Note: the PDK is modified. The flow below ran on ASAP7 with modified .lib files, in which the cells' delays, pin capacitances and power were randomly rescaled. The results are therefore not those of the original ASAP7. The other PDK files (.lef, .gds, wire RC) are unchanged.

[src/rtl/alu_sequencer_if.sv]
// Request/response and ALU-side bus of the ALU sequencer, plus the shared ALU op codes.
// The sequencer sits on the slave modport; the requester/consumer/ALU environment uses master.
`ifndef ALU_ADD
`define ALU_ADD 3'd0
`endif
`ifndef ALU_SUB
`define ALU_SUB 3'd1
`endif
`ifndef ALU_AND
`define ALU_AND 3'd2
`endif
`ifndef ALU_OR
`define ALU_OR 3'd3
`endif
`ifndef ALU_XOR
`define ALU_XOR 3'd4
`endif

interface alu_sequencer_if #(parameter int N = 8);
  logic         req_valid;
  logic         req_ready;
  logic [2:0]   req_mode;
  logic [N-1:0] req_a;
  logic [N-1:0] req_b;

  logic         alu_enable;
  logic [2:0]   alu_mode;
  logic [N-1:0] alu_a;
  logic [N-1:0] alu_b;
  logic [N-1:0] alu_out;
  logic         alu_flag_zero;
  logic         alu_flag_carry;

  logic         rsp_valid;
  logic         rsp_ready;
  logic [N-1:0] rsp_result;
  logic         rsp_zero;
  logic         rsp_carry;
  logic         rsp_err;

  logic         flag_z;
  logic         flag_c;

  modport slave (
    input  req_valid, req_mode, req_a, req_b,
    input  alu_out, alu_flag_zero, alu_flag_carry,
    input  rsp_ready,
    output req_ready,
    output alu_enable, alu_mode, alu_a, alu_b,
    output rsp_valid, rsp_result, rsp_zero, rsp_carry, rsp_err,
    output flag_z, flag_c
  );

  modport master (
    output req_valid, req_mode, req_a, req_b,
    output alu_out, alu_flag_zero, alu_flag_carry,
    output rsp_ready,
    input  req_ready,
    input  alu_enable, alu_mode, alu_a, alu_b,
    input  rsp_valid, rsp_result, rsp_zero, rsp_carry, rsp_err,
    input  flag_z, flag_c
  );
endinterface

[src/rtl/alu_sequencer.sv]
// Issues one request at a time to a registered ALU and returns its result with per-op flags,
// maintaining the architectural Z/C flags used by branch logic.
//
// state | meaning
// IDLE  | ready for a request; operands latched on accept
// ISSUE | alu_enable pulsed for one cycle
// WAIT  | two-cycle settle, ALU result captured on terminal count
// RESP  | response held until the consumer takes it
module alu_sequencer #(
  parameter int N = 8
) (
  input  logic           i_clk,
  input  logic           i_rst_n,
  alu_sequencer_if.slave bus
);

  typedef enum logic [1:0] {
    S_IDLE  = 2'd0,
    S_ISSUE = 2'd1,
    S_WAIT  = 2'd2,
    S_RESP  = 2'd3
  } state_t;

  state_t       r_state;
  state_t       w_next;

  logic         r_wait_cnt;
  logic [2:0]   r_alu_mode;
  logic [N-1:0] r_alu_a;
  logic [N-1:0] r_alu_b;
  logic [N-1:0] r_rsp_result;
  logic         r_rsp_zero;
  logic         r_rsp_carry;
  logic         r_rsp_err;
  logic         r_flag_z;
  logic         r_flag_c;

  logic         w_accept;
  logic         w_capture;
  logic         w_done;
  logic         w_mode_legal;
  logic         w_mode_arith;
  logic         w_req_ready;
  logic         w_alu_enable;
  logic         w_rsp_valid;

  assign w_accept  = (r_state == S_IDLE) && bus.req_valid;
  assign w_capture = (r_state == S_WAIT) && (r_wait_cnt == 1'b0);
  assign w_done    = (r_state == S_RESP) && bus.rsp_ready;

  assign w_mode_arith = (r_alu_mode == `ALU_ADD) || (r_alu_mode == `ALU_SUB);
  assign w_mode_legal = w_mode_arith || (r_alu_mode == `ALU_AND) ||
                        (r_alu_mode == `ALU_OR) || (r_alu_mode == `ALU_XOR);

  always_ff @(posedge i_clk) begin
    if (!i_rst_n) begin
      r_state <= S_IDLE;
    end else begin
      r_state <= w_next;
    end
  end

  always_comb begin
    w_next = r_state;
    unique case (r_state)
      S_IDLE:  if (bus.req_valid) w_next = S_ISSUE;
      S_ISSUE: w_next = S_WAIT;
      S_WAIT:  if (w_capture) w_next = S_RESP;
      S_RESP:  if (bus.rsp_ready) w_next = S_IDLE;
      default: w_next = S_IDLE;
    endcase
  end

  always_comb begin
    w_req_ready  = 1'b0;
    w_alu_enable = 1'b0;
    w_rsp_valid  = 1'b0;
    unique case (r_state)
      S_IDLE:  w_req_ready  = 1'b1;
      S_ISSUE: w_alu_enable = 1'b1;
      S_WAIT:  ;
      S_RESP:  w_rsp_valid  = 1'b1;
      default: ;
    endcase
  end

  // Operands held from accept until the next accept; response and flags change only at capture.
  always_ff @(posedge i_clk) begin
    if (!i_rst_n) begin
      r_wait_cnt   <= 1'b0;
      r_alu_mode   <= 3'd0;
      r_alu_a      <= '0;
      r_alu_b      <= '0;
      r_rsp_result <= '0;
      r_rsp_zero   <= 1'b0;
      r_rsp_carry  <= 1'b0;
      r_rsp_err    <= 1'b0;
      r_flag_z     <= 1'b0;
      r_flag_c     <= 1'b0;
    end else begin
      if (w_accept) begin
        r_alu_mode <= bus.req_mode;
        r_alu_a    <= bus.req_a;
        r_alu_b    <= bus.req_b;
      end

      if (r_state == S_ISSUE) begin
        r_wait_cnt <= 1'b1;
      end else if ((r_state == S_WAIT) && (r_wait_cnt != 1'b0)) begin
        r_wait_cnt <= r_wait_cnt - 1'b1;
      end

      if (w_capture) begin
        if (w_mode_legal) begin
          r_rsp_result <= bus.alu_out;
          r_rsp_zero   <= bus.alu_flag_zero;
          r_rsp_carry  <= w_mode_arith & bus.alu_flag_carry;
          r_rsp_err    <= 1'b0;
          r_flag_z     <= bus.alu_flag_zero;
          if (w_mode_arith) begin
            r_flag_c <= bus.alu_flag_carry;
          end
        end else begin
          // Illegal op: mirror the ALU default (zero result) and leave architectural flags alone.
          r_rsp_result <= '0;
          r_rsp_zero   <= 1'b1;
          r_rsp_carry  <= 1'b0;
          r_rsp_err    <= 1'b1;
        end
      end
    end
  end

  assign bus.req_ready  = w_req_ready;
  assign bus.alu_enable = w_alu_enable;
  assign bus.alu_mode   = r_alu_mode;
  assign bus.alu_a      = r_alu_a;
  assign bus.alu_b      = r_alu_b;
  assign bus.rsp_valid  = w_rsp_valid;
  assign bus.rsp_result = r_rsp_result;
  assign bus.rsp_zero   = r_rsp_zero;
  assign bus.rsp_carry  = r_rsp_carry;
  assign bus.rsp_err    = r_rsp_err;
  assign bus.flag_z     = r_flag_z;
  assign bus.flag_c     = r_flag_c;

  logic w_unused;
  assign w_unused = w_done;

endmodule

[src/flat_wrapper.sv]
// flat-port wrapper written by rule: the top's interface ports become plain ports
module alu_sequencer_flat 
#(
  parameter int N = 8
)
  (i_clk, i_rst_n, bus_req_valid, bus_req_mode, bus_req_a, bus_req_b, bus_alu_out, bus_alu_flag_zero, bus_alu_flag_carry, bus_rsp_ready, bus_req_ready, bus_alu_enable, bus_alu_mode, bus_alu_a, bus_alu_b, bus_rsp_valid, bus_rsp_result, bus_rsp_zero, bus_rsp_carry, bus_rsp_err, bus_flag_z, bus_flag_c);
  alu_sequencer_if #(.N(N)) bus_i ();
  input  logic i_clk;
  input  logic i_rst_n;
  input wire logic [$bits(bus_i.req_valid)-1:0] bus_req_valid;
  input wire logic [$bits(bus_i.req_mode)-1:0] bus_req_mode;
  input wire logic [$bits(bus_i.req_a)-1:0] bus_req_a;
  input wire logic [$bits(bus_i.req_b)-1:0] bus_req_b;
  input wire logic [$bits(bus_i.alu_out)-1:0] bus_alu_out;
  input wire logic [$bits(bus_i.alu_flag_zero)-1:0] bus_alu_flag_zero;
  input wire logic [$bits(bus_i.alu_flag_carry)-1:0] bus_alu_flag_carry;
  input wire logic [$bits(bus_i.rsp_ready)-1:0] bus_rsp_ready;
  output wire logic [$bits(bus_i.req_ready)-1:0] bus_req_ready;
  output wire logic [$bits(bus_i.alu_enable)-1:0] bus_alu_enable;
  output wire logic [$bits(bus_i.alu_mode)-1:0] bus_alu_mode;
  output wire logic [$bits(bus_i.alu_a)-1:0] bus_alu_a;
  output wire logic [$bits(bus_i.alu_b)-1:0] bus_alu_b;
  output wire logic [$bits(bus_i.rsp_valid)-1:0] bus_rsp_valid;
  output wire logic [$bits(bus_i.rsp_result)-1:0] bus_rsp_result;
  output wire logic [$bits(bus_i.rsp_zero)-1:0] bus_rsp_zero;
  output wire logic [$bits(bus_i.rsp_carry)-1:0] bus_rsp_carry;
  output wire logic [$bits(bus_i.rsp_err)-1:0] bus_rsp_err;
  output wire logic [$bits(bus_i.flag_z)-1:0] bus_flag_z;
  output wire logic [$bits(bus_i.flag_c)-1:0] bus_flag_c;
  assign bus_i.req_valid = bus_req_valid;
  assign bus_i.req_mode = bus_req_mode;
  assign bus_i.req_a = bus_req_a;
  assign bus_i.req_b = bus_req_b;
  assign bus_i.alu_out = bus_alu_out;
  assign bus_i.alu_flag_zero = bus_alu_flag_zero;
  assign bus_i.alu_flag_carry = bus_alu_flag_carry;
  assign bus_i.rsp_ready = bus_rsp_ready;
  assign bus_req_ready = bus_i.req_ready;
  assign bus_alu_enable = bus_i.alu_enable;
  assign bus_alu_mode = bus_i.alu_mode;
  assign bus_alu_a = bus_i.alu_a;
  assign bus_alu_b = bus_i.alu_b;
  assign bus_rsp_valid = bus_i.rsp_valid;
  assign bus_rsp_result = bus_i.rsp_result;
  assign bus_rsp_zero = bus_i.rsp_zero;
  assign bus_rsp_carry = bus_i.rsp_carry;
  assign bus_rsp_err = bus_i.rsp_err;
  assign bus_flag_z = bus_i.flag_z;
  assign bus_flag_c = bus_i.flag_c;
  alu_sequencer #(.N(N)) u_core (.i_clk(i_clk), .i_rst_n(i_rst_n), .bus(bus_i));
endmodule
[config.mk]
export PLATFORM = asap7
export DESIGN_NAME = alu_sequencer_flat
export DESIGN_NICKNAME = d
export VERILOG_FILES = /design/src/rtl/alu_sequencer_if.sv /design/src/rtl/alu_sequencer.sv /design/src/flat_wrapper.sv
export SDC_FILE = /design/constraint.sdc
export NUM_CORES = 1
export LEC_CHECK = 0
export ABC_AREA = 1
export BUFFER_PORTS_ARGS = -buffer_cell BUFx4_ASAP7_75t_R
export CAP_MARGIN = 15
export CORE_AREA = 2 2 9.6 9.8
export CORNER = WC
export CTS_BUF_LIST = BUFx4_ASAP7_75t_R BUFx8_ASAP7_75t_R
export DETAILED_ROUTE_END_ITERATION = 10
export DIE_AREA = 0 0 11.6 11.8
export GPL_TIMING_DRIVEN = 0
export PLACE_DENSITY = 0.79
export RECOVER_POWER = 100
export SLEW_MARGIN = 40
export SYNTH_ARGS = -nofsm -noshare
export SYNTH_HDL_FRONTEND = slang
export SYNTH_SLANG_ARGS = --single-unit
export WC_NLDM_LIB_FILES = /design/modified/asap7sc7p5t_AO_RVT_SS_nldm_211120.lib /design/modified/asap7sc7p5t_INVBUF_RVT_SS_nldm_220122.lib /design/modified/asap7sc7p5t_OA_RVT_SS_nldm_211120.lib /design/modified/asap7sc7p5t_SIMPLE_RVT_SS_nldm_211120.lib /design/modified/asap7sc7p5t_SEQ_RVT_SS_nldm_220123.lib
[constraint.sdc]
# times in ps, capacitances in fF
create_clock -name i_clk -period 229 [get_ports i_clk]
set_input_delay 11.45 -clock i_clk [delete_from_list [all_inputs] [get_ports i_clk]]
set_output_delay 11.45 -clock i_clk [all_outputs]
set_load 0.5 [all_outputs]
[asap7_excerpts/config.mk]
# Some lines of asap7/config.mk
# A value set with ?= is a default, which the design's own settings replace.
export DONT_USE_CELLS          = *x1p*_ASAP7* *xp*_ASAP7*
export DONT_USE_CELLS          += SDF* ICG*
export IO_PLACER_H             ?= M4
export IO_PLACER_V             ?= M5
export MIN_ROUTING_LAYER       ?= M2
export MIN_CLK_ROUTING_LAYER   ?= M4
export MAX_ROUTING_LAYER       ?= M7
[asap7_excerpts/tech.lef]
# Some lines of asap7/lef/asap7_tech_1x_201209.lef
LAYER M1
  TYPE ROUTING ;
  DIRECTION VERTICAL ;
  PITCH 0.036 ;
  WIDTH 0.018 ;
END M1
LAYER M2
  TYPE ROUTING ;
  DIRECTION HORIZONTAL ;
  WIDTH 0.018 ;
  PITCH 0.045 0.036 ;
END M2
LAYER M3
  TYPE ROUTING ;
  DIRECTION VERTICAL ;
  PITCH 0.036 ;
  WIDTH 0.018 ;
END M3
LAYER M4
  TYPE ROUTING ;
  DIRECTION HORIZONTAL ;
  PITCH 0.048 ;
  WIDTH 0.024 ;
END M4
LAYER M5
  TYPE ROUTING ;
  DIRECTION VERTICAL ;
  PITCH 0.048 ;
  WIDTH 0.024 ;
END M5
LAYER M6
  TYPE ROUTING ;
  DIRECTION HORIZONTAL ;
  PITCH 0.064 ;
  WIDTH 0.032 ;
END M6
LAYER M7
  TYPE ROUTING ;
  DIRECTION VERTICAL ;
  PITCH 0.064 ;
  WIDTH 0.032 ;
  TYPE ROUTING ;
  DIRECTION VERTICAL ;
END M7
# Some lines of asap7/lef/asap7sc7p5t_28_R_1x_220121a.lef
SITE asap7sc7p5t
  CLASS CORE ;
  SIZE 0.054 BY 0.270 ;
END asap7sc7p5t
[asap7_excerpts/setRC.tcl]
# Some lines of asap7/setRC.tcl
# kohm/um and fF/um, for estimates until the routed wires are extracted.
set_layer_rc -layer M2 -resistance 4.62311E-02 -capacitance 1.84542E-01
set_layer_rc -layer M3 -resistance 3.63251E-02 -capacitance 1.53955E-01
set_layer_rc -layer M4 -resistance 2.03083E-02 -capacitance 1.89434E-01
set_layer_rc -layer M5 -resistance 1.93005E-02 -capacitance 1.71593E-01
set_layer_rc -layer M6 -resistance 1.18619E-02 -capacitance 1.76146E-01
set_layer_rc -layer M7 -resistance 1.25311E-02 -capacitance 1.47030E-01
set_wire_rc -signal -resistance 3.23151E-02 -capacitance 1.73323E-01
set_wire_rc -clock -resistance 5.13971E-02 -capacitance 1.44549E-01
[asap7_excerpts/modified/cells.lib]
/* Modified .lib (not the original ASAP7 values) */
/* Excerpt of the modified library that the flow read. Cells: for some kinds of gate, the type with
   the most instances after synthesis (run 1). Some cells of the worst setup path after layout (run
   1) are included. Delay tables are given for some arcs of that path, cut to the rows and columns
   near its slews and loads. The other tables are samples, cut to their first index points. Units
   and nominal conditions, the same in each file, are given once. Other cells, attributes and tables
   are omitted. */
/* /design/modified/asap7sc7p5t_AO_RVT_SS_nldm_211120.lib (modified) */
library (asap7sc7p5t_AO_RVT_SS_nldm_211120) {
  delay_model : table_lookup;
  capacitive_load_unit (1,ff);
  leakage_power_unit : "1pW";
  time_unit : "1ps";
  voltage_unit : "1V";
  input_threshold_pct_fall : 50;
  input_threshold_pct_rise : 50;
  nom_voltage : 0.63;
  output_threshold_pct_fall : 50;
  output_threshold_pct_rise : 50;
  slew_lower_threshold_pct_fall : 10;
  slew_lower_threshold_pct_rise : 10;
  slew_upper_threshold_pct_fall : 90;
  slew_upper_threshold_pct_rise : 90;
  lu_table_template (delay_template_7x7_x1) {
    variable_1 : input_net_transition;
    variable_2 : total_output_net_capacitance;
  }
  power_lut_template (power_template_7x7_x1) {
    variable_1 : input_transition_time;
    variable_2 : total_output_net_capacitance;
  }
  cell (AOI21x1_ASAP7_75t_R) {
    area : 0.11664;
    leakage_power () {
      value : 1917.3;
    }
    pin (Y) {
      direction : output;
      function : "(!A1 * !B) + (!A2 * !B)";
      timing () {
        related_pin : "A1";
        timing_sense : negative_unate;
        timing_type : combinational;
        cell_rise (delay_template_7x7_x1) {
          index_1 ("10, 20");
          index_2 ("0.36, 0.72, 1.44");
          values ( \
            "8.20471, 9.73989, 12.7169", \
            "9.59971, 11.2098, 14.2025" \
          );
        }
      }
      internal_power () {
        related_pin : "B";
        when : "(!A1 * !A2)";
        rise_power (power_template_7x7_x1) {
          index_1 ("5, 10");
          index_2 ("0.36, 0.72");
          values ( \
            "0.331076, 0.33513", \
            "0.32537, 0.32752" \
          );
        }
      }
    }
    pin (A1) {
      direction : input;
      capacitance : 0.895621;
    }
    pin (A2) {
      direction : input;
      capacitance : 0.770256;
    }
    pin (B) {
      direction : input;
      capacitance : 0.927724;
    }
  }
}
/* /design/modified/asap7sc7p5t_INVBUF_RVT_SS_nldm_220122.lib (modified) */
library (asap7sc7p5t_INVBUF_RVT_SS_nldm_211120) {
  lu_table_template (delay_template_7x7_x1) {
    variable_1 : input_net_transition;
    variable_2 : total_output_net_capacitance;
  }
  cell (BUFx2_ASAP7_75t_R) {
    area : 0.0729;
    leakage_power () {
      value : 2093.35;
    }
    pin (Y) {
      direction : output;
      function : "A";
      timing () {
        related_pin : "A";
        timing_sense : positive_unate;
        timing_type : combinational;
        cell_rise (delay_template_7x7_x1) {
          index_1 ("40, 80");
          index_2 ("1.44, 2.88");
          values ( \
            "28.2605, 32.3368", \
            "36.108, 40.2991" \
          );
        }
      }
    }
    pin (A) {
      direction : input;
      capacitance : 0.481175;
    }
  }
  cell (INVx1_ASAP7_75t_R) {
    area : 0.04374;
    leakage_power () {
      value : 1584.03;
    }
    pin (Y) {
      direction : output;
      function : "!A";
      timing () {
        related_pin : "A";
        timing_sense : negative_unate;
        timing_type : combinational;
        cell_rise (delay_template_7x7_x1) {
          index_1 ("5, 10, 20");
          index_2 ("0.72, 1.44, 2.88");
          values ( \
            "7.65074, 11.2599, 18.3866", \
            "9.01323, 12.6473, 19.7821", \
            "11.7117, 15.4222, 22.573" \
          );
        }
      }
    }
    pin (A) {
      direction : input;
      capacitance : 0.567191;
    }
  }
}
/* /design/modified/asap7sc7p5t_OA_RVT_SS_nldm_211120.lib (modified) */
library (asap7sc7p5t_OA_RVT_SS_nldm_211120) {
  lu_table_template (delay_template_7x7_x1) {
    variable_1 : input_net_transition;
    variable_2 : total_output_net_capacitance;
  }
  cell (OAI21x1_ASAP7_75t_R) {
    area : 0.11664;
    leakage_power () {
      value : 4276.63;
    }
    pin (Y) {
      direction : output;
      function : "(!A1 * !A2) + (!B)";
      timing () {
        related_pin : "A1";
        timing_sense : negative_unate;
        timing_type : combinational;
        cell_rise (delay_template_7x7_x1) {
          index_1 ("5, 10");
          index_2 ("0.72, 1.44, 2.88");
          values ( \
            "12.2408, 16.0285, 23.4877", \
            "13.3835, 17.1533, 24.666" \
          );
        }
      }
    }
    pin (A1) {
      direction : input;
      capacitance : 1.00768;
    }
    pin (A2) {
      direction : input;
      capacitance : 0.85688;
    }
    pin (B) {
      direction : input;
      capacitance : 1.14421;
    }
  }
}
/* /design/modified/asap7sc7p5t_SIMPLE_RVT_SS_nldm_211120.lib (modified) */
library (asap7sc7p5t_SIMPLE_RVT_SS_nldm_211120) {
  lu_table_template (delay_template_7x7_x1) {
    variable_1 : input_net_transition;
    variable_2 : total_output_net_capacitance;
  }
  power_lut_template (power_template_7x7_x1) {
    variable_1 : input_transition_time;
    variable_2 : total_output_net_capacitance;
  }
  cell (AND3x1_ASAP7_75t_R) {
    area : 0.08748;
    leakage_power () {
      value : 3317.16;
    }
    pin (Y) {
      direction : output;
      function : "(A * B * C)";
      timing () {
        related_pin : "B";
        timing_sense : positive_unate;
        timing_type : combinational;
        cell_rise (delay_template_7x7_x1) {
          index_1 ("10, 20");
          index_2 ("0.72, 1.44");
          values ( \
            "22.0087, 25.7233", \
            "23.5377, 27.2387" \
          );
        }
      }
    }
    pin (A) {
      direction : input;
      capacitance : 0.559641;
    }
    pin (B) {
      direction : input;
      capacitance : 0.521356;
    }
    pin (C) {
      direction : input;
      capacitance : 0.52055;
    }
  }
  cell (NAND2x1_ASAP7_75t_R) {
    area : 0.08748;
    leakage_power () {
      value : 1611.44;
    }
    pin (Y) {
      direction : output;
      function : "(!A) + (!B)";
      timing () {
        related_pin : "B";
        timing_sense : negative_unate;
        timing_type : combinational;
        cell_fall (delay_template_7x7_x1) {
          index_1 ("10, 20");
          index_2 ("0.72, 1.44");
          values ( \
            "7.27321, 9.46268", \
            "9.28356, 11.7784" \
          );
        }
      }
      internal_power () {
        related_pin : "B";
        rise_power (power_template_7x7_x1) {
          index_1 ("5, 10, 20");
          index_2 ("0.72, 1.44");
          values ( \
            "0.210574, 0.217161", \
            "0.201926, 0.210173", \
            "0.19521, 0.199659" \
          );
        }
      }
    }
    pin (A) {
      direction : input;
      capacitance : 0.804662;
    }
    pin (B) {
      direction : input;
      capacitance : 0.804266;
    }
  }
  cell (NOR2x1_ASAP7_75t_R) {
    area : 0.08748;
    leakage_power () {
      value : 2082.9;
    }
    pin (Y) {
      direction : output;
      function : "(!A * !B)";
      timing () {
        related_pin : "A";
        timing_sense : negative_unate;
        timing_type : combinational;
        cell_rise (delay_template_7x7_x1) {
          index_1 ("5, 10");
          index_2 ("0.72, 1.44");
          values ( \
            "8.92461, 11.9007", \
            "9.96915, 12.9673" \
          );
        }
      }
    }
    pin (A) {
      direction : input;
      capacitance : 1.04363;
    }
    pin (B) {
      direction : input;
      capacitance : 1.06078;
    }
  }
}
/* /design/modified/asap7sc7p5t_SEQ_RVT_SS_nldm_220123.lib (modified) */
library (asap7sc7p5t_SEQ_RVT_SS_nldm_220123) {
  lu_table_template (delay_template_7x7) {
    variable_1 : input_net_transition;
    variable_2 : total_output_net_capacitance;
  }
  power_lut_template (passive_power_template_7x1) {
    variable_1 : input_transition_time;
  }
  cell (DFFHQNx1_ASAP7_75t_R) {
    area : 0.2916;
    leakage_power () {
      value : 7052.06;
    }
    pin (QN) {
      direction : output;
      function : "IQN";
      timing () {
        related_pin : "CLK";
        timing_sense : non_unate;
        timing_type : rising_edge;
        cell_rise (delay_template_7x7) {
          index_1 ("20, 40");
          index_2 ("2.88, 5.76");
          values ( \
            "62.3866, 76.3231", \
            "66.8732, 80.8071" \
          );
        }
      }
    }
    pin (CLK) {
      direction : input;
      capacitance : 0.522566;
      internal_power () {
        when : "(!D * !QN)";
        fall_power (passive_power_template_7x1) {
          index_1 ("5, 10, 20");
          values ( \
            "0.577667, 0.574975, 0.569731" \
          );
        }
      }
    }
    pin (D) {
      direction : input;
      capacitance : 0.613929;
    }
    ff (IQN,IQNN) {
      clocked_on : "CLK";
      next_state : "!D";
    }
  }
}
The following results are with the modified .lib, not the original.
# [After elaboration in Yosys (flattened, before gate mapping)]
# Index checks and enable logic that the tools add are counted.
[totals] in_bits=33 out_inout_bits=35 regBits=35 word_cells=50
[classes] reduce_logical=13 n_bitwise=2 mux=13 addsub=1 n_eq_ne=10
[ops] operator="$mux 1" n=8
[ops] operator="$mux 8" n=1
[ops] operator="$pmux 2 s4" n=1
[ops] operator="$eq 3x2->1 const B" n=2
[ops] operator="$mux 2" n=3
[ops] operator="$reduce_and 3->1" n=2
[ops] operator="$eq 2x2->1 const B" n=2
[ops] operator="$logic_or 1x1->1" n=4
[ops] operator="$ne 2x2->1 const B" n=2
[ops] operator="$eq 3x1->1 const B" n=1
[ops] operator="$eq 3x3->1 const B" n=1
[ops] operator="$logic_and 1x1->1" n=3
[ops] operator="$logic_not 3->1" n=1
[ops] operator="$eq 2x1->1 const B" n=1
[ops] operator="$logic_not 2->1" n=1
[ops] operator="$ne 2x1->1 const B" n=1
[ops] operator="$reduce_and 2->1" n=1
[ops] operator="$reduce_bool 2->1" n=1
[ops] operator="$and 1x1->1" n=1
[ops] operator="$not 1->1" n=1
[ops] operator="$sub 1x1->1 const B" n=1

# [Depth between registers and ports, before layout]
# Gate-level depths: netlist (run 1).
[depth] depth_word=6 depth_mapped=6 depth_no_buf=4

# [Least setup slack after synthesis (run 1)]
# OpenSTA, ideal clock, no wires.
[synth_path] path_type="flip-flop to flip-flop" startpoint="register u_core.r_state[0]" endpoint="register u_core.r_rsp_zero (netlist: u_core.bus.rsp_zero)" t_arrival_ps=174.2 path_stages_with_launch=6 path_slack_ps=35.5 synth_period_minus_slack_ps=193.5 setup_ps=19.3 cell_sequence="DFFHQNx1 INVx1 NOR3x1 BUFx6f OAI21x1 AOI21x1"
[synth_between] elab_chain_cells=2
[synth_lines] element="start: declaration" line="alu_sequencer.sv:24" source="state_t r_state;"
[synth_lines] element="start signal: assignment" line="alu_sequencer.sv:59" source="r_state <= w_next;"
[synth_lines] element="$eq 2x2->1" line="alu_sequencer.sv:48" source="assign w_capture = (r_state == S_WAIT) && (r_wait_cnt == 1'b0);"
[synth_lines] element="$logic_and 1x1->1" line="alu_sequencer.sv:48"
[synth_lines] element="end signal: assignment" line="alu_sequencer.sv:116" source="r_rsp_zero <= bus.alu_flag_zero;"
[synth_lines] element="end: declaration" line="alu_sequencer.sv:32" source="logic r_rsp_zero;"
# No other way between the ends.
# A chain may end at the register's enable or synchronous reset.

# [Worst setup path after layout (run 1)]
[layout_path] startpoint="register u_core.r_state[0]" endpoint="register u_core.r_alu_b[5] (netlist: u_core.bus.alu_b[5])"
[layout_between] elab_chain_cells=2
[layout_lines] element="$logic_not 2->1" line="alu_sequencer.sv:47" source="assign w_accept = (r_state == S_IDLE) && bus.req_valid;"
[layout_lines] element="$logic_and 1x1->1" line="alu_sequencer.sv:47"
[layout_lines] element="end signal: assignment" line="alu_sequencer.sv:104" source="r_alu_b <= bus.req_b;"
[layout_lines] element="end: declaration" line="alu_sequencer.sv:30" source="logic [N-1:0] r_alu_b;"
# No other way between the ends.

# [Use of the excerpt's cells after synthesis (run 1)]
[synth_cell_usage] cell_type="INVx1" n=39 area_um2=1.706
[synth_cell_usage] cell_type="DFFHQNx1" n=35 area_um2=10.206
[synth_cell_usage] cell_type="NAND2x1" n=34 area_um2=2.974
[synth_cell_usage] cell_type="AOI21x1" n=32 area_um2=3.732
[synth_cell_usage] cell_type="BUFx2" n=5 area_um2=0.364
[synth_cell_usage] cell_type="OAI21x1" n=4 area_um2=0.467
[synth_cell_usage] cell_type="NOR2x1" n=3 area_um2=0.262
[synth_cell_usage] cell_type="AND3x1" n=2 area_um2=0.175
[synth_cell_usage] cell_type="types not in the excerpt (10)" n=42 area_um2=5.293
[synth_cell_usage] cell_type="all cells" n=196 area_um2=25.180

# [Slew, load and delay along the final worst setup path (run 1)]
# With extracted wires. A load is pins plus wire; the timer also models wire resistance, so a delay can differ from the table's value at that load.
[layout_launch] path_type="flip-flop to flip-flop" launch_clk_at_ps=59.9
[layout_path_arcs] cell_type="DFFHQNx1" pins="CLK to QN" edge_in_out="rise to rise" wire_delay_in_ps=0.0 input_transition_ps=26.9 load_cap_fF=3.35 cell_delay_ps=66.1 t_out_ps=126.1
[layout_path_arcs] cell_type="BUFx2" pins="A to Y" edge_in_out="rise to rise" wire_delay_in_ps=0.1 input_transition_ps=43.6 load_cap_fF=1.83 cell_delay_ps=30.0 t_out_ps=156.3
[layout_path_arcs] cell_type="AND3x1" pins="B to Y" edge_in_out="rise to rise" wire_delay_in_ps=0.1 input_transition_ps=15.5 load_cap_fF=0.63 cell_delay_ps=22.4 t_out_ps=178.7
[layout_path_arcs] cell_type="BUFx3" pins="A to Y" edge_in_out="rise to rise" wire_delay_in_ps=0.0 input_transition_ps=11.7 load_cap_fF=10.77 cell_delay_ps=34.5 t_out_ps=213.3
[layout_path_arcs] cell_type="BUFx12f" pins="A to Y" edge_in_out="rise to rise" wire_delay_in_ps=0.8 input_transition_ps=45.9 load_cap_fF=9.33 cell_delay_ps=27.7 t_out_ps=241.7
[layout_path_arcs] cell_type="NAND2x1" pins="B to Y" edge_in_out="rise to fall" wire_delay_in_ps=1.9 input_transition_ps=16.7 load_cap_fF=1.07 cell_delay_ps=9.7 t_out_ps=253.4
[layout_path_arcs] cell_type="AOI21x1" pins="A1 to Y" edge_in_out="fall to rise" wire_delay_in_ps=0.1 input_transition_ps=11.0 load_cap_fF=0.72 cell_delay_ps=9.9 t_out_ps=263.4
[layout_capture] t_arrival_ps=263.5 t_required_ps=275.4 path_slack_ps=11.9

The following results are with the modified .lib, not the original.
==> results.cfg, run 1 <==
[pwr]
ir_worst_vdd_mv = 3.34
clockPowerShare_pct = 23.7
powerDensity_mw_per_mm2 = 12200
p_seq_share_pct = 47.2
combPwrFrac_pct = 29.1
cell_internal_pwr_mw = 0.345
p_sw_share_pct = 23.1
switching_power_mw = 0.104
p_leak_nw = 718

[setup_path]
worst-path-max-fanout = 10
end_kind = register
crit_type = reg -> reg
arrival_ps = 263
cp-startpoint = u_core.r_state[0]
cp-start-kind = register
r2r_setup_slack_ps = 12
worstReg2RegStart = u_core.r_state[0]
rr_endpoint = u_core.bus.alu_b[5]
required_ps = 275
reg2regPathDepth = 6
crit_path_end = u_core.bus.alu_b[5]

[yosys]
ys_seq_elements = 35
syn_area_um2 = 25.2
syn-mean-instance-area_um2 = 0.128
synth_comb_area_leader = compound AO/OA/AOI/OAI gates
seq_area_frac_synth_pct = 40.5
synth_compound_area_share_pct = 25.4
syn_inst = 196
synth-warning-count = 1
synth_cell_types = 18
synthAdderAreaFrac_pct = 0
synth-simple-area-share_pct = 21.8
synth-xor-area-share_pct = 0
synth_nets = 229

[layout]
fin_cells = 364
seq_area_um2 = 10.2
finalNetCount = 340
synthToLayoutAreaGrowth_pct = 46.7
insertedDiodeCount = 0
drive_gt1_share_pct = 40.9
multi_input_area_um2 = 11.8
filler_cell_count = 288
design_area_um2 = 36.9

[clock_tree]
insertion_delay_ps = 60
tritoncts = done
cts_buffer_depth = 2
cts-root-buf = BUFx4
htreeDepth = 2
cts_sinks = 35
numCtsBuffers = 5
path_clk_slew_ps = 27

[die]
start_util_pct = 44.4
core-area_um2 = 56.7
num_io_pins = 68
dieArea_um2 = 137
die_h_um = 11.8
num_rows = 28
die_w_um = 11.6

[place]
dp_slack_ps = 22.5
place_congestion = 0.519
place_area_um2 = 33.7
port_buffers = 67
dp.cells = 319
place_hpwl_um = 447

[global_route]
grt_pass1_wl_um = 923
overflow = 0
grtUsageTotal_pct = 5.20
grt_max_degree = 14
grt_pass1_vias = 1920

[timing]
period_needed_ps = 217
slew_headroom_pct = 62.6
setup-tns-final_ps = 0
drv_slew = 0
max_freq_mhz = 4610
skew_ps = 3.76
grt_setup_unrepaired = no
worst_pin_slew_ps = 120
finalWorstSetupSlack_ps = 11.9
finalSetupViolations = 0
timing.final.crit_share_pct = 94.8
hold_viol = 0

[flow_run]
maxCapViolations = 0

[route]
drc_errors = 0
vias = 1938
via_per_inst = 5.32
ant_nets = 0
drt-initial-drc-count = 55
routed_wl_um = 570
firstDrtPassIters = 2
wl_per_cell_um = 1.57

[run_status]
status = completed

[hold_path]
min_from = bus_req_a[4]
hold_class = in -> reg
## power groups by stage
| stage | Sequential, mW | Clock, mW | Combinational, mW |
|---|---|---|---|
| global placement | 0.219 | 0 | 0.122 |
| finish | 0.212 | 0.107 | 0.131 |
| detailed placement | 0.219 | 0 | 0.122 |
| global route | 0.212 | 0.113 | 0.137 |
| CTS | 0.212 | 0.109 | 0.133 |
| floorplan | 0.218 | 0 | 0.0728 |
## cell type report
class / count / share of cell area [%]
plain buffers: 11 / 3.32
clock inverters: 2 / 0.316
clock buffers: 6 / 1.66
inverters: 39 / 4.66
repair buffers: 105 / 26.0
flip-flops and latches: 35 / 27.6
multi-input cells: 110 / 32.0
well taps: 56 / 4.42
## placed cells by master, fill, tap and decap left out, drive strengths merged
cell	Yosys	layout
NAND3	10	10
OAI21	4	4
NAND2	34	34
INV	39	41
AO21	19	19
AOI21	32	32
NOR3	1	1
AOI211	3	3
AND4	1	1
DFFHQN	35	35
AND3	2	2
NOR2	3	3
BUF	12	122
AND2	1	1
## metal layers
layer	global-route usage (%)	vias up	wire, um
M3	9.75	106	250
M2	10.3	958	218
M1	-	834	-
M5	2.23	0	38
M7	0	-	0
M6	0	0	0
M4	3.26	40	62
## kinds of logic after synthesis
group	after synthesis
buf+inv	51
compound gates	58
simple gates	52
flops	35
## how the worst min path moves through the flow
stage / to / slack (ps) / depth (start not counted)
floorplan: u_core.r_state[1] / 13 / 1
detailed placement: u_core.r_state[1] / 39 / 2
global placement: u_core.r_state[1] / 38 / 2
CTS: u_core.bus.alu_a[4] / 0.7 / 4
global route: u_core.bus.alu_b[6] / 0.7 / 4
finish: u_core.bus.alu_a[4] / 2 / 4
## timing repair
item / CTS / global route
hold endpoints to repair: 33 / 3
setup endpoints to repair: 2 / 1
pin swaps: 0 / 0
setup buffers: 2 / 0
hold buffers: 33 / 3
gates resized for setup: 1 / 1
cloned: 0 / 0
## synthesized netlist by cell type
| cell | count | share of area (%) |
|---|---|---|
| INVx1 | 39 | 6.8 |
| NOR3x1 | 1 | 0.64 |
| AND3x1 | 2 | 0.69 |
| AO21x1 | 19 | 6.6 |
| BUFx12f | 1 | 1.0 |
| DFFHQNx1 | 35 | 41 |
| NOR2x1 | 3 | 1.0 |
| AND4x1 | 1 | 0.41 |
| OAI21x1 | 4 | 1.9 |
| NAND2x1 | 34 | 12 |
| AOI211x1 | 3 | 2.1 |
| NAND3x1 | 9 | 5.7 |
| AOI21x1 | 32 | 15 |
| BUFx3 | 2 | 0.69 |
| BUFx2 | 5 | 1.4 |
| BUFx6f | 4 | 2.3 |
| AND2x2 | 1 | 0.35 |
| NAND3x2 | 1 | 1.2 |
## critical path: stages, from the launching register on
cell and delay [ps]:
DFFHQNx1 66, BUFx2 30, AND3x1 22, BUFx3 34
BUFx12f 28, NAND2x1 10, AOI21x1 10
## registers in the layout, indices dropped and copies added (netlist names), 2 cells and up
signal / count
u_core.bus.alu_b: 8
u_core.bus.alu_a: 8
u_core.r_state: 2
u_core.bus.rsp_result: 8
u_core.bus.alu_mode: 3
## metrics by stage
| stage | utilization, % | power [mW] | hold WS, ps |
|---|---|---|---|
| floorplan | - | 0.291 | 12.7 |
| global placement | 59.3 | 0.341 | 37.6 |
| detailed placement | 59.3 | 0.341 | 38.8 |
| CTS | 65.0 | 0.455 | 0.703 |
| global route | 65.1 | 0.463 | 0.679 |
| finish | 65.1 | 0.449 | 1.70 |
Note: power is estimated with default switching activity, not from simulation.
==> inputs of run 2 (changes only) <==
--- a/config.mk
+++ b/config.mk
@@ -6,15 +6,16 @@
 export NUM_CORES = 1
 export LEC_CHECK = 0
 export ABC_AREA = 1
+export ABC_CLOCK_PERIOD_IN_PS = 229
 export BUFFER_PORTS_ARGS = -buffer_cell BUFx4_ASAP7_75t_R
 export CAP_MARGIN = 15
-export CORE_AREA = 2 2 9.6 9.8
+export CORE_AREA = 2 2 7 12.1
 export CORNER = WC
 export CTS_BUF_LIST = BUFx4_ASAP7_75t_R BUFx8_ASAP7_75t_R
 export DETAILED_ROUTE_END_ITERATION = 10
-export DIE_AREA = 0 0 11.6 11.8
+export DIE_AREA = 0 0 9 14.1
 export GPL_TIMING_DRIVEN = 0
-export PLACE_DENSITY = 0.79
+export PLACE_DENSITY = 0.89
 export RECOVER_POWER = 100
 export SLEW_MARGIN = 40
 export SYNTH_ARGS = -nofsm -noshare
The following results are with the modified .lib, not the original.
==> run 2 against run 1 <==
Compared with the run above:
- setup slack worse by 2.5 ps
- register-to-register slack improved by 10 ps
- via count grew 2.9%
- clock power about the same
- critical endpoint is now bus_alu_enable
- routed wire length rose by 6.5%
- final cell count up 3.6%
- clock skew decreased by 0.65 ps
==> results.cfg, run 2 (synthesis gave the netlist of run 1 again) <==
[timing]
worst_pin_slew_ps = 116
drv_slew = 0
slew_headroom_pct = 63.7
period_needed_ps = 220
hold_viol = 0
finalSetupViolations = 0
skew_ps = 3.10
timing.final.crit_share_pct = 95.9
setup-tns-final_ps = 0
max_freq_mhz = 4550
finalWorstSetupSlack_ps = 9.35

[setup_path]
cpMaxStageDelayCell = DFFHQNx1
end_kind = output pin
arrival_ps = 208
path_cells = INVx2 > NAND2x1 > INVx1 > BUFx4
reg2regPathDepth = 6
max_stage_delay_ps = 68
crit_type = reg -> out
cp-start-kind = register
required_ps = 218
worst-path-max-fanout = 4

[pwr]
ir_worst_vdd_mv = 6.54
p_leak_nw = 720
power_mw = 0.453
powerDensity_mw_per_mm2 = 12100

[route]
m4_length_um = 77
vias = 1994
drc_errors = 0
routed_wl_um = 607
ant_nets = 0
via_per_inst = 5.29
drt-initial-drc-count = 23
firstDrtPassIters = 2
m2_length_um = 171
wl_per_cell_um = 1.61
m3_length_um = 319

[clock_tree]
numCtsBuffers = 5
htreeDepth = 2
cts_sinks = 35
cts_buffer_depth = 2
tritoncts = done
path_clk_slew_ps = 27
cts-root-buf = BUFx4
insertion_delay_ps = 60

[run_status]
status = completed

[hold_path]
hold_depth = 4
hold_class = in -> reg

[place]
dp.cells = 335
port_buffers = 67
place_congestion = 0.522
place_hpwl_um = 482
dp_slack_ps = 23.8

[layout]
synthToLayoutAreaGrowth_pct = 48.6
filler_cell_count = 230
fin_cells = 377
most-common-layout-cells = BUFx4 (73), INVx1 (38), BUFx2 (38)
insertedDiodeCount = 0
fin_util_pct = 78.3
drive_gt1_share_pct = 40.7
final_common_cell = BUFx4
finalNetCount = 337

[die]
core-area_um2 = 47.8
num_io_pins = 68
start_util_pct = 52.7
num_rows = 36
die_w_um = 9
dieArea_um2 = 127
die_h_um = 14.1

[flow_run]
maxCapViolations = 0

[global_route]
grt_use_m3_pct = 13.6
grtUsageTotal_pct = 6.24
grt.m4_usage_pct = 3.71
busiest_layer = M3
grt_pass1_wl_um = 1010
use_m2_pct = 10.1
grt_pass1_vias = 2086
grt_max_degree = 14
overflow = 0
[run 2: through the flow]
| step | hold WS [ps] | instance area, um2 |
|---|---|---|
| 6_report | 1.37 | 37.4 |
| 5_1_grt | 0.212 | 37.4 |
| 3_3_place_gp | 38.5 | 34.1 |
| 3_5_place_dp | 39.5 | 34.1 |
| 4_1_cts | 0.837 | 37.3 |
| 2_1_floorplan | 12.7 | 25.2 |
[run 2: path summary, 6_finish.rpt]
check	start	end	slack (ps)
worst min-delay path	bus_rsp_ready	u_core.r_state[0]	1
worst max-delay path	u_core.r_state[0]	bus_alu_enable	9
worst max register to register	u_core.r_state[0]	u_core.bus.alu_b[4]	22
worst min register to register	u_core.bus.rsp_err	u_core.bus.rsp_err	53
[run 2: area by class of cell]
cell class                      instances  area [um2]  area share [%]
Inverter                               39        1.72            4.60
Sequential cell                        35        10.2            27.3
Multi-Input combinational cell        110        11.9            31.9
Timing Repair Buffer                  102        9.42            25.2
Buffer                                 11        1.30            3.47
Clock buffer                            6       0.612            1.64
Clock inverter                          2       0.117           0.312
Tap cell                               72        2.10            5.61
[run 2: metal layers]
layer / vias up / part of all wire [%]
M4: 48 / 13
M7: - / 0
M3: 112 / 53
M2: 1007 / 28
M1: 827 / -
M6: 0 / 0
M5: 0 / 6.3
[run 2: power breakdown]
part           internal (mW)  leakage, nW  switching, mW
Sequential             0.205          208        0.00658
Combinational         0.0849          497         0.0485
Clock                 0.0558         14.2         0.0514
Total                  0.346          720          0.106
[run 2: worst max-delay path, delay by kind of cell (launching register included)]
family	cells	cell delay, ps
DFF	1	68
buffers and inverters	3	61
and+or+nand+nor	1	18
[run 2: timing repair]
item                                   in CTS  in global routing
endpoints found under the hold margin      33                  0
cloned                                      0                  0
gates resized for setup                     0                  2
setup buffers                               2                  0
hold buffers                               33                  0
setup endpoints to repair                   2                  2
==> inputs of run 3 (changes only) <==
--- a/config.mk
+++ b/config.mk
@@ -7,15 +7,15 @@
 export LEC_CHECK = 0
 export ABC_AREA = 1
 export ABC_CLOCK_PERIOD_IN_PS = 229
-export BUFFER_PORTS_ARGS = -buffer_cell BUFx4_ASAP7_75t_R
 export CAP_MARGIN = 15
-export CORE_AREA = 2 2 7 12.1
+export CORE_AREA = 2 2 6.7 11.5
 export CORNER = WC
 export CTS_BUF_LIST = BUFx4_ASAP7_75t_R BUFx8_ASAP7_75t_R
 export DETAILED_ROUTE_END_ITERATION = 10
-export DIE_AREA = 0 0 9 14.1
+export DIE_AREA = 0 0 8.7 13.5
+export DONT_BUFFER_PORTS = 1
 export GPL_TIMING_DRIVEN = 0
-export PLACE_DENSITY = 0.89
+export PLACE_DENSITY = 0.83
 export RECOVER_POWER = 100
 export SLEW_MARGIN = 40
 export SYNTH_ARGS = -nofsm -noshare
==> constraint.sdc (replaced) <==
# times in ps, capacitances in fF
create_clock -name i_clk -period 229 [get_ports i_clk]
set_input_delay 22.9 -clock i_clk [delete_from_list [all_inputs] [get_ports i_clk]]
set_output_delay 22.9 -clock i_clk [all_outputs]
set_load 0.5 [all_outputs]
The following results are with the modified .lib, not the original.
==> run 3 against run 2 <==
Compared with the run above:
- non-clock buffer count down 34
- critical path depth shrank 1
- final cell count is 10% lower
- clock power down 8%
- routed wire length is 0.33% lower
- largest power group unchanged
==> results.cfg, run 3 (synthesis gave the netlist of run 1 again) <==
[clock_tree]
cts-root-buf = BUFx4
insertion_delay_ps = 60
cts_buffer_depth = 2
cts_sinks = 35
numCtsBuffers = 5
tritoncts = done
path_clk_slew_ps = 28
htreeDepth = 2

[die]
num_rows = 34
num_io_pins = 68
start_util_pct = 59.1
die_w_um = 8.70
die_h_um = 13.5
core-area_um2 = 42.6
dieArea_um2 = 117

[timing]
timing.final.crit_share_pct = 95.3
setup-tns-final_ps = 0
period_needed_ps = 218
slew_headroom_pct = 77.3
finalSetupViolations = 0
drv_slew = 0
hold_viol = 0
grt_setup_unrepaired = no
skew_ps = 4.07
worst_pin_slew_ps = 72.7
max_freq_mhz = 4580

[route]
ant_nets = 0
m3_length_um = 313
vias = 1877
drc_errors = 0
m2_length_um = 178
via_per_inst = 5.55
routed_wl_um = 605
firstDrtPassIters = 4
wl_per_cell_um = 1.79
m4_length_um = 77
drt-initial-drc-count = 64

[place]
place_congestion = 0.555
port_buffers = 0
place_hpwl_um = 456

[layout]
insertedDiodeCount = 0
most-common-layout-cells = BUFx2 (72), INVx1 (37), DFFHQNx1 (35)
finalNetCount = 303
drive_gt1_share_pct = 33.0
synthToLayoutAreaGrowth_pct = 29.4
final_common_cell = BUFx2

[global_route]
grt_use_m3_pct = 14.1
grt_max_degree = 11
busiest_layer = M3
grt.m4_usage_pct = 3.97
use_m2_pct = 10.2
grt_pass1_wl_um = 979
grt_pass1_vias = 2041
grtUsageTotal_pct = 6.37
overflow = 0

[setup_path]
worstReg2RegStart = u_core.r_state[1]
max_stage_delay_ps = 54
crit_type = reg -> out
end_kind = output pin
cp-startpoint = u_core.r_state[1]
path_cells = BUFx6f > AND2x2 > BUFx3
arrival_ps = 195
path_delay_family = buffers and inverters
cp-start-kind = register
timing.critical_path.buf_inv = 2
worst-path-max-fanout = 10
cpMaxStageDelayCell = DFFHQNx1
required_ps = 206

[hold_path]
hold_class = in -> reg
min_from = bus_req_valid

[pwr]
ir_worst_vdd_mv = 7.00
p_leak_nw = 569
powerDensity_mw_per_mm2 = 12800
power_mw = 0.418

[run_status]
status = completed

[flow_run]
maxCapViolations = 0
-- run 3: cell types whose count changed in the layout (fill, tap and decap cells not counted) --
cell     before  now
BUFx4        73    5
BUFx2        38   72
AND2x2        0    1
AND2x4        1    0
BUFx3         3    2
INVx1        38   37
INVx3         0    1
NAND3x1       9   10
NAND3x2       1    0
-- run 3: report_power, final --
group / internal [mW] / switching [mW]
Sequential: 0.205 / 0.00662
Clock: 0.0481 / 0.0508
Combinational: 0.0599 / 0.0465
Total: 0.313 / 0.104
-- run 3: metal layers --
| layer | part of all wire [%] | vias up |
|---|---|---|
| M1 | - | 759 |
| M2 | 29 | 960 |
| M3 | 52 | 121 |
| M4 | 13 | 37 |
| M5 | 6.0 | 0 |
| M6 | 0 | 0 |
| M7 | 0 | - |
-- run 3: stage by stage --
stage | instances | area (um2) | worst slack (ps) | hold WS, ps | util, %
2_1_floorplan | 196 | 25.2 | 35.5 | 24.1 | -
3_3_place_gp | 264 | 27.2 | 27.0 | 25.0 | 63.7
3_5_place_dp | 264 | 27.2 | 23.3 | 25.5 | 63.7
4_1_cts | 336 | 32.6 | 4.05 | 0.113 | 76.4
5_1_grt | 338 | 32.6 | 2.56 | 0.553 | 76.4
6_report | 338 | 32.6 | 10.7 | 1.32 | 76.4
-- run 3: final cells by class --
cell class / instances / area, um2
Inverter: 39 / 1.74
Timing Repair Buffer: 67 / 4.88
Clock inverter: 2 / 0.131
Fill cell: 204 / 10.0
Clock buffer: 5 / 0.510
Multi-Input combinational cell: 110 / 11.8
Sequential cell: 35 / 10.2
Tap cell: 68 / 1.98
Buffer: 12 / 1.39
-- run 3: final timing paths --
| kind | cells past startpoint | slack [ps] | to |
|---|---|---|---|
| setup reg to reg | 7 | 17 | u_core.bus.alu_b[4] |
| setup / recovery | 3 | 11 | bus_req_ready |
| hold reg to reg | 1 | 53 | u_core.bus.rsp_err |
| hold / removal | 3 | 1 | u_core.bus.alu_b[7] |
-- run 3: worst reg2reg max path: stages (launching register included) --
cell and delay (ps):
DFFHQNx1 54, BUFx6f 25, AND3x1 26, BUFx6f 26, BUFx12f 27, NAND2x1 9, BUFx2 21, AOI21x1 10
-- run 3: timing repair --
action,in CTS,in global routing
endpoints found under the setup margin,1,3
pin swaps,0,0
setup buffers,0,2
endpoints found under the hold margin,35,0
resized for setup,1,1
hold buffers,65,0
